File: src/rtl/pattern_pwm_rx_pkg.sv
// Shared types for the pattern PWM receiver: counter width and FSM encoding.
package pattern_pwm_rx_pkg;

  localparam int CNT_W = 8;

  typedef enum logic [1:0] {
    ST_IDLE = 2'd0,
    ST_RUN  = 2'd1,
    ST_DONE = 2'd2
  } rx_state_e;

endpackage

File: src/rtl/pattern_rx_bit_timer.sv
// Bit timer for the pattern receiver: tracks position inside the current bit
// (duty_cnt) and the bit index (bit_cnt), and decodes per-cycle strobes.
// The counters hold the position of the *current* cycle; on the start cycle
// the position is forced to bit 0 / offset 0 so the frame begins immediately.
module pattern_rx_bit_timer
  import pattern_pwm_rx_pkg::*;
(
  input  logic             clk,
  input  logic             rst_n,
  input  logic             start,
  input  logic             adv,
  input  logic [CNT_W-1:0] dlat,
  input  logic [CNT_W-1:0] nlat,
  output logic             bit_first,
  output logic             bit_mid,
  output logic             bit_last,
  output logic             frame_last,
  output logic [CNT_W-1:0] bit_idx
);

  logic [CNT_W-1:0] duty_cnt;
  logic [CNT_W-1:0] bit_cnt;
  logic [CNT_W-1:0] cur_duty;

  assign cur_duty   = start ? '0 : duty_cnt;
  assign bit_idx    = start ? '0 : bit_cnt;
  assign bit_first  = (cur_duty == '0);
  assign bit_mid    = (cur_duty == (dlat >> 1));
  assign bit_last   = (cur_duty == dlat);
  assign frame_last = bit_last && (bit_idx == (nlat - CNT_W'(1)));

  // Advance the bit position while a frame is being captured; park at zero otherwise.
  always_ff @(posedge clk or negedge rst_n) begin
    if (!rst_n) begin
      duty_cnt <= '0;
      bit_cnt  <= '0;
    end else if (adv) begin
      if (bit_last) begin
        duty_cnt <= '0;
        bit_cnt  <= bit_idx + CNT_W'(1);
      end else begin
        duty_cnt <= cur_duty + CNT_W'(1);
        bit_cnt  <= bit_idx;
      end
    end else begin
      duty_cnt <= '0;
      bit_cnt  <= '0;
    end
  end

endmodule

File: src/rtl/pattern_pwm_rx.sv
// Pattern PWM receiver: recovers an LSB-first serial pattern where each bit is
// held for duty_num+1 clocks, samples each bit at mid-period, flags any level
// change within a bit period, and pulses valid for one cycle at frame end.
// Handshake: rx_start is a single-cycle strobe, accepted only while busy=0,
// rx_en=1 and 1<=bit_num<=_PAT_WIDTH; valid is a one-cycle pulse with no
// back-pressure, and pat_out/bit_err hold their value until the next valid.
module pattern_pwm_rx
  import pattern_pwm_rx_pkg::*;
#(
  parameter int _PAT_WIDTH = 8
) (
  input  logic                  clk,
  input  logic                  rst_n,
  input  logic                  rx_en,
  input  logic                  rx_start,
  input  logic                  pwm_in,
  input  logic [7:0]            duty_num,
  input  logic [7:0]            bit_num,
  output logic [_PAT_WIDTH-1:0] pat_out,
  output logic                  busy,
  output logic                  valid,
  output logic                  bit_err,
  output logic [1:0]            state_dbg
);

  rx_state_e state, state_nxt;

  logic                  accept;
  logic                  adv;
  logic                  bit_num_ok;
  logic [CNT_W-1:0]      dlat, nlat;
  logic [CNT_W-1:0]      dlat_eff, nlat_eff;
  logic                  bit_first, bit_mid, bit_last, frame_last;
  logic [CNT_W-1:0]      bit_idx;
  logic                  ref_lvl;
  logic                  err_acc, err_nxt;
  logic [_PAT_WIDTH-1:0] shadow, shadow_nxt;

  assign bit_num_ok = (bit_num != 8'd0) && (int'(bit_num) <= _PAT_WIDTH);
  assign accept     = rx_start && rx_en && (state != ST_RUN) && bit_num_ok;
  assign adv        = accept || ((state == ST_RUN) && rx_en);
  // On the start cycle the latches are not loaded yet, so use the live inputs.
  assign dlat_eff   = accept ? duty_num : dlat;
  assign nlat_eff   = accept ? bit_num  : nlat;

  assign busy      = (state == ST_RUN);
  assign valid     = (state == ST_DONE);
  assign state_dbg = state;

  pattern_rx_bit_timer u_timer (
    .clk        (clk),
    .rst_n      (rst_n),
    .start      (accept),
    .adv        (adv),
    .dlat       (dlat_eff),
    .nlat       (nlat_eff),
    .bit_first  (bit_first),
    .bit_mid    (bit_mid),
    .bit_last   (bit_last),
    .frame_last (frame_last),
    .bit_idx    (bit_idx)
  );

  // Next shadow word and error flag including the current cycle's contribution.
  always_comb begin
    shadow_nxt = accept ? '0 : shadow;
    for (int i = 0; i < _PAT_WIDTH; i++) begin
      if (bit_mid && (bit_idx == CNT_W'(i))) shadow_nxt[i] = pwm_in;
    end
    err_nxt = (accept ? 1'b0 : err_acc) | (!bit_first && (pwm_in != ref_lvl));
  end

  // FSM state register.
  always_ff @(posedge clk or negedge rst_n) begin
    if (!rst_n) state <= ST_IDLE;
    else        state <= state_nxt;
  end

  // FSM next state: abort wins over frame end; DONE may chain straight into RUN.
  always_comb begin
    state_nxt = state;
    if ((state == ST_RUN) && !rx_en)     state_nxt = ST_IDLE;
    else if (adv && frame_last)          state_nxt = ST_DONE;
    else if (accept)                     state_nxt = ST_RUN;
    else if (state == ST_DONE)           state_nxt = ST_IDLE;
  end

  // Capture datapath: latches, reference level, shadow word, error and outputs.
  always_ff @(posedge clk or negedge rst_n) begin
    if (!rst_n) begin
      dlat    <= '0;
      nlat    <= '0;
      ref_lvl <= 1'b0;
      err_acc <= 1'b0;
      shadow  <= '0;
      pat_out <= '0;
      bit_err <= 1'b0;
    end else begin
      if (accept) begin
        dlat <= duty_num;
        nlat <= bit_num;
      end
      if (adv) begin
        if (bit_first) ref_lvl <= pwm_in;
        shadow  <= shadow_nxt;
        err_acc <= err_nxt;
        if (frame_last) begin
          pat_out <= shadow_nxt;
          bit_err <= err_nxt;
        end
      end
    end
  end

endmodule

File: config.mk
export PLATFORM = ihp-sg13g2
export DESIGN_NAME = pattern_pwm_rx
export DESIGN_NICKNAME = d
export VERILOG_FILES = /design/src/rtl/pattern_pwm_rx_pkg.sv /design/src/rtl/pattern_rx_bit_timer.sv /design/src/rtl/pattern_pwm_rx.sv
export SDC_FILE = /design/constraint.sdc
export NUM_CORES = 1
export LEC_CHECK = 0
export ABC_AREA = 1
export ABC_CLOCK_PERIOD_IN_PS = 4680
export BUFFER_PORTS_ARGS = -buffer_cell sg13g2_buf_2
export CORE_AREA = 20 20 180 120
export DETAILED_ROUTE_END_ITERATION = 7
export DIE_AREA = 0 0 200 140
export SYNTH_ARGS = -nofsm -noshare
export SYNTH_HDL_FRONTEND = slang
export SYNTH_SLANG_ARGS = --single-unit
File: constraint.sdc
create_clock -name clk -period 4.68 [get_ports clk]
set_input_delay 1.17 -clock clk [delete_from_list [all_inputs] [get_ports clk]]
set_output_delay 1.17 -clock clk [all_outputs]
set_load 0.01 [all_outputs]
==> results of run 1 <==
==> report_power, final <==
group	total (mW)	switching [mW]	internal [mW]
Sequential	0.670	0.00933	0.661
Clock	0.257	0.113	0.144
Combinational	0.159	0.102	0.0576
==> critical path, delay by kind of cell <==
family	cells	cell delay, ns
xor gates and xnor gates	1	0.15
buffers and inverters	4	0.68
AOI/OAI and AO/OA	1	0.12
and+or+nand+nor	11	1.36
==> metal layers <==
| layer | vias up | share of wire | GRT usage |
|---|---|---|---|
| Metal5 | - | 0 | 0 |
| Metal1 | 1536 | - | - |
| Metal4 | 0 | 0.013 | 0 |
| Metal3 | 41 | 0.57 | 0.117 |
| Metal2 | 1305 | 0.41 | 0.106 |
==> worst min path at each step <==
stage | startpoint | end | slack (ns) | cells past startpoint
after CTS | bit_err$_DFFE_PN0P_ | bit_err$_DFFE_PN0P_ | 0.28 | 2
final | pat_out[5]$_DFFE_PN0P_ | pat_out[5]$_DFFE_PN0P_ | 0.28 | 2
after detailed placement | bit_err$_DFFE_PN0P_ | bit_err$_DFFE_PN0P_ | 0.28 | 2
after global routing | pat_out[5]$_DFFE_PN0P_ | pat_out[5]$_DFFE_PN0P_ | 0.30 | 2
after global placement | nlat[7]$_DFF_PN0_ | nlat[7]$_DFF_PN0_ | 0.27 | 1
after floorplan | nlat[7]$_DFF_PN0_ | nlat[7]$_DFF_PN0_ | 0.26 | 1
==> cells by family (layout without fill, tap and decap cells) <==
kind of cell,count (synthesis),count (layout),share of synthesized area
buffers and inverters,64,123,0.0671
multiplexers,1,1,0.00315
flip-flops,53,53,0.451
XOR/XNOR,12,12,0.0302
AO/OA/AOI/OAI,51,51,0.0822
AND/OR/NAND/NOR,248,248,0.367
==> per-stage QoR <==
step	instances	util	hold slack (ns)	area (µm²)
floorplan	429	-	0.263	5760
global placement	476	0.407	0.272	6140
detailed placement	476	0.407	0.275	6140
CTS	488	0.422	0.284	6370
global route	488	0.422	0.295	6370
finish	488	0.422	0.279	6370
==> layout by cell type, fill, tap and decap left out, types with 11 or more instances in the layout <==
cell type,n
o21ai_1,22
xnor2_1,11
inv_1,56
nand4_1,12
nand2_1,104
buf_2,33
nor2_1,53
nand3_1,28
buf_1,24
a21oi_1,25
dfrbpq_1,53
==> cell type report <==
type                            instances  area [µm²]  share of cell area
Multi-Input combinational cell        312        2780               0.436
Timing Repair Buffer                   57         474              0.0743
Clock inverter                          3        16.3             0.00256
Inverter                               54         296              0.0464
Clock buffer                            9         212              0.0333
Sequential cell                        53        2600               0.407
==> flip-flops by register name, summed over array words and instances (netlist names), 2 cells and up <==
signal / flops
dlat: 8
nlat: 8
pat_out: 8
shadow: 8
state_dbg: 2
u_timer.bit_cnt: 8
u_timer.duty_cnt: 8
==> summary.txt, run 1 <==
Logic synthesis
  • Top_reg_cell synth: dfrbpq_1
  • Ys Warns: 1
  • Synth Register Bits: 53
  • Commonest cells in the netlist: nand2_1, dfrbpq_1, inv_1, nor2_1, nand3_1
  • Yosys cell types: 27
  • Top cells by area, synth: dfrbpq_1, nand2_1, nor2_1
  • Synth Net Count: 450
  • Syn Area/Cell: 13.4 µm²
  • Post-Synthesis Cells: about 430
  • Cell Area, Synth: 5760 µm²
  • Synth top area share: 0.451
  • Count leader, synth: nand2_1
  • Largest area contributor in the netlist: dfrbpq_1
  • Post-synthesis sequential area ratio: 0.451

Worst setup path
  • Critical Path RT: between 4 and 5 ns
  • Crit-path cells: buf_2, nor2_1, nand2_2, nor2_2, nand2_2, inv_1, buf_1, nor2b_1, a21oi_2, nand3_1, nor2_2, nand3_1, xnor2_1, nand2b_1, buf_1, nor3_2, nor2_1
  • Startpoint Class: input port
  • Critical path class: input port to flop
  • Slowest CP cell: buf_1
  • Worst Setup SP: bit_num[6]
  • Critical register-to-register path startpoint: state_dbg[1]$_DFFE_PN0P_
  • CP Capture Type: flop
  • WP data arrival: 3.46 ns
  • Maximum net fanout on the critical path: 8
  • Setup crit end: pat_out[2]$_DFFE_PN0P_
  • CP max stage delay: roughly 0.23 ns
  • FF-to-FF End: pat_out[2]$_DFFE_PN0P_
  • Reg2reg setup slack: 2.11 ns
  • Reg2Reg Depth: 17

Clock tree
  • # resized after CTS: 0
  • CTS sink count: 53
  • Hold_buf cts: 0
  • Clk slew on worst S/H paths: 0.03 ns
  • Number of setup buffers added after CTS: 0
  • H-tree levels: 3
  • Clock Tree Buf Depth: 2
  • Num CTS Buffers: 9
  • Worst skew pair latency: 0.18 ns
  • CTS tree: done
  • Root Buffer: buf_8

Global routing
  • Initial antenna violation count: 0
  • GRT Resource Usage Total: 0.0565
  • Total grt overflow: 0
  • Vias in the first global route: 3024
  • Largest net degree at the start of global routing: 9
  • First-pass GRT wire length: 18200 µm

Routing
  • Metal4 wire length: 146 µm
  • Drt pass-1 iters: 4
  • Metal2 WL: roughly 4700 µm
  • Antenna-violating nets left: 0
  • Via count: 2882
  • 1st-iter DRT viols: 116
  • Drt total wl: 11400 µm
  • DR DRC count: 0
  • Vias per cell: 5.91
  • Metal3 wire length: 6540 µm
  • WL/cell: 23.4 µm

STA
  • PnR worst setup slack: 1.27 ns
  • Final worst path period share: 0.728
  • RSZ-0062 raised after global routing: false
  • Max-fanout violation count: 0
  • Worst-Margin Slew: 0.366 ns
  • Setup-failing EPs final: 0
  • Min Tclk post-route: about 3.4 ns
  • Final Hold Vio Count: 0
  • Clock skew: roughly 0.0050 ns
  • Rel. slew slack: 0.854
  • Post-route setup TNS: 0 ns
  • Slew Viols, Final: 0
  • Peak Freq: 294 MHz

Pwr
  • Pwr/cell area: 170 nW/µm²
  • Maximum vdd drop: 0.00268 V
  • Static leakage: approximately 570 nW
  • Total power: ~1.1 mW

Placement
  • DPL Wire Length: roughly 9200 µm
  • Gpl congestion: 0.478
  • I/O Buffers: 33
  • DP Worst Slack: 1.11 ns

Die
  • Starting density of the core: 0.381
  • Tap Count: 0
  • Die Ht: roughly 140 µm
  • I/O Pins: 34
  • Core area: around 15000 µm²
  • Chip width: approximately 200 µm
  • Row cnt: 25
  • DIE AREA: 28000 µm²

Flow run
  • Max Cap Violations: 0

Layout
  • Area Overhead vs Synth: 10.6%
  • Fillers: 951
  • Ant diodes: 0
  • Layout Nets: just over 500
  • Share of cells above drive strength 1: 0.137

Status
  • Status: finished clean

Min path
  • Worst min path class: flop to flop
No activity file was read; power rests on OpenSTA's default activity.
==> run 2, diff against run 1 <==
--- a/config.mk
+++ b/config.mk
@@ -5,12 +5,12 @@
 export SDC_FILE = /design/constraint.sdc
 export NUM_CORES = 1
 export LEC_CHECK = 0
-export ABC_AREA = 1
-export ABC_CLOCK_PERIOD_IN_PS = 4680
+export ABC_AREA = 0
+export ABC_CLOCK_PERIOD_IN_PS = 3100
 export BUFFER_PORTS_ARGS = -buffer_cell sg13g2_buf_2
-export CORE_AREA = 20 20 180 120
+export CORE_AREA = 20 20 178 118
 export DETAILED_ROUTE_END_ITERATION = 7
-export DIE_AREA = 0 0 200 140
+export DIE_AREA = 0 0 198 138
 export SYNTH_ARGS = -nofsm -noshare
 export SYNTH_HDL_FRONTEND = slang
 export SYNTH_SLANG_ARGS = --single-unit
==> constraint.sdc (replaced) <==
create_clock -name clk -period 3.1 [get_ports clk]
set_input_delay 0.775 -clock clk [delete_from_list [all_inputs] [get_ports clk]]
set_output_delay 0.775 -clock clk [all_outputs]
set_load 0.01 [all_outputs]
==> summary.txt, run 2 <==
Routing
  • Drt pass-1 iters: 4
  • 1st-iter DRT viols: 80
  • Vias per cell: 6.31
  • Metal2 WL: 4830 µm
  • Metal3 wire length: 5840 µm
  • Drt total wl: 10900 µm
  • Via count: between 2000 and 2500
  • DR DRC count: 0
  • WL/cell: 28.4 µm
  • Antenna-violating nets left: 0
  • Metal4 wire length: 186 µm

Worst setup path
  • Reg2Reg Depth: 7
  • Startpoint Class: input port
  • FF-to-FF End: pat_out[5]$_DFFE_PN0P_
  • WP buf/inv: 1
  • CP Capture Type: flop
  • Critical path class: input port to flop
  • WP data arrival: between 2 and 2.5 ns
  • Crit-path cells: buf_2, nor3_2, xnor2_1, and4_1, a22oi_1, a21oi_1, nand2_2, mux2_1
  • Maximum net fanout on the critical path: 7
  • Worst Setup SP: bit_num[2]
  • Critical register-to-register path startpoint: nlat[1]$_DFF_PN0_
  • Instance count on the critical path: 8
  • Slowest CP cell: and4_1
  • Top delay family on crit path: simple AND/OR/NAND/NOR gates
  • CP max stage delay: between 0.2 and 0.3 ns
  • Critical Path RT: 3.16 ns
  • Reg2reg setup slack: 1.15 ns
  • Setup crit end: pat_out[5]$_DFFE_PN0P_

Layout
  • Commonest non-fill, non-tap cell in the layout: dfrbpq_1
  • Area Overhead vs Synth: 9.49%
  • Commonest cells after routing, fill and taps aside: dfrbpq_1, buf_2, nor2_1
  • Layout Nets: 402
  • Ant diodes: 0
  • Final Core Density: 0.411
  • Share of cells above drive strength 1: 0.118
  • Finished Layout Cells: between 300 and 400
  • Fillers: 935
  • Non-Filler Cell Area, Final: 6110 µm²

Die
  • Core area: 14900 µm²
  • Tap Count: 0
  • Chip width: 198 µm
  • DIE AREA: 27300 µm²
  • I/O Pins: 34
  • Starting density of the core: 0.375
  • Die Ht: 138 µm
  • Row cnt: 25

STA
  • Final Hold Vio Count: 0
  • Min Tclk post-route: 2.36 ns
  • Setup-failing EPs final: 0
  • Max-fanout violation count: 0
  • Peak Freq: 423 MHz
  • RSZ-0062 raised after global routing: false
  • Rel. slew slack: 0.846
  • Slew Viols, Final: 0
  • Clock skew: 0.00343 ns
  • Final worst path period share: 0.763
  • Worst-Margin Slew: 0.385 ns
  • Post-route setup TNS: 0 ns

Placement
  • Placed Area: 5890 µm²
  • Cells after DPL: 370
  • DPL Wire Length: 8790 µm
  • I/O Buffers: 33
  • Gpl congestion: 0.499

Min path
  • WHS Path Cells: 1
  • Worst min path class: flop to flop

Logic synthesis
  • Post-Synthesis Cells: 334
  • Cell Area, Synth: between 5000 and 6000 µm²
  • Top cells by area, synth: dfrbpq_1, mux2_1, xnor2_1
  • Synth top area share: 0.465
  • Synth Net Count: 355
  • Top_reg_cell synth: dfrbpq_1
  • Count leader, synth: dfrbpq_1
  • Syn Area/Cell: 16.7 µm²
  • Post-synthesis sequential area ratio: 0.465
  • Yosys cell types: 30
  • Commonest cells in the netlist: dfrbpq_1, nor2_1, mux2_1
  • Ys Warns: 1
  • Synth Register Bits: 53
  • Largest area contributor in the netlist: dfrbpq_1

Pwr
  • Total power: around 1.5 mW
  • Maximum vdd drop: between 0.002 and 0.003 V
  • Pwr/cell area: 248 nW/µm²
  • Static leakage: around 570 nW

Global routing
  • Initial antenna violation count: 0
  • GRT Resource Usage Total: 0.0538
  • Total grt overflow: 0
  • First-pass GRT wire length: 16900 µm
  • Vias in the first global route: 2624
  • Largest net degree at the start of global routing: 9

Flow run
  • Max Cap Violations: 0

Clock tree
  • Num CTS Buffers: 9
  • Root Buffer: buf_8
  • Clock Tree Buf Depth: 2
  • # resized after CTS: 0
  • CTS sink count: 53
  • Number of setup buffers added after CTS: 0
  • Worst skew pair latency: 0.18 ns
  • Clk slew on worst S/H paths: 0.03 ns
  • H-tree levels: 3
  • CTS tree: done
  • Hold_buf cts: 0

Status
  • Status: finished clean
## run 2: worst min-delay path by stage
stage | slack [ns] | from | to
finish | 0.30 | nlat[7]$_DFF_PN0_ | nlat[7]$_DFF_PN0_
global route | 0.31 | dlat[0]$_DFF_PN0_ | dlat[0]$_DFF_PN0_
global placement | 0.28 | dlat[0]$_DFF_PN0_ | dlat[0]$_DFF_PN0_
detailed placement | 0.29 | nlat[7]$_DFF_PN0_ | nlat[7]$_DFF_PN0_
CTS | 0.30 | dlat[0]$_DFF_PN0_ | dlat[0]$_DFF_PN0_
floorplan | 0.26 | nlat[7]$_DFF_PN0_ | nlat[7]$_DFF_PN0_
## run 2: final cells by class
type	count	area, µm²	share of cell area
Clock buffer	9	212	0.0347
Clock inverter	3	16.3	0.00267
Timing Repair Buffer	50	423	0.0691
Sequential cell	53	2600	0.425
Multi-Input combinational cell	252	2790	0.455
Inverter	15	81.6	0.0134
## run 2: where the power goes
part	internal [mW]	switching, mW
logic	0.0690	0.0804
registers	0.964	0.0227
clock network	0.217	0.166
total	1.25	0.269
## run 2: worst register-to-register path: stages, from the launching register on
cell,delay (ns)
dfrbpq_1,0.25
nor4_2,0.29
nor2b_1,0.21
xnor2_1,0.11
nand3_1,0.14
a221oi_1,0.37
nand2_2,0.28
mux2_1,0.19
## run 2: layer usage
| metal | GRT usage | vias up | part of all wire |
|---|---|---|---|
| Metal4 | 0 | 0 | 0.017 |
| Metal2 | 0.109 | 1102 | 0.44 |
| Metal5 | 0 | - | 0 |
| Metal1 | - | 1278 | - |
| Metal3 | 0.106 | 32 | 0.54 |
## run 2: cell families after synthesis
kind of cell	after synthesis	synth area share
simple gates	139	0.223
flops	53	0.465
compound gates	44	0.0773
xor+xnor	39	0.101
mux	30	0.0975
buf+inv	29	0.0364
## run 2: through the flow
stage / setup WS (ns) / hold WS (ns)
detailed placement: 0.581 / 0.289
global route: 0.587 / 0.306
CTS: 0.771 / 0.298
floorplan: 0.950 / 0.263
global placement: 0.688 / 0.283
finish: 0.735 / 0.296
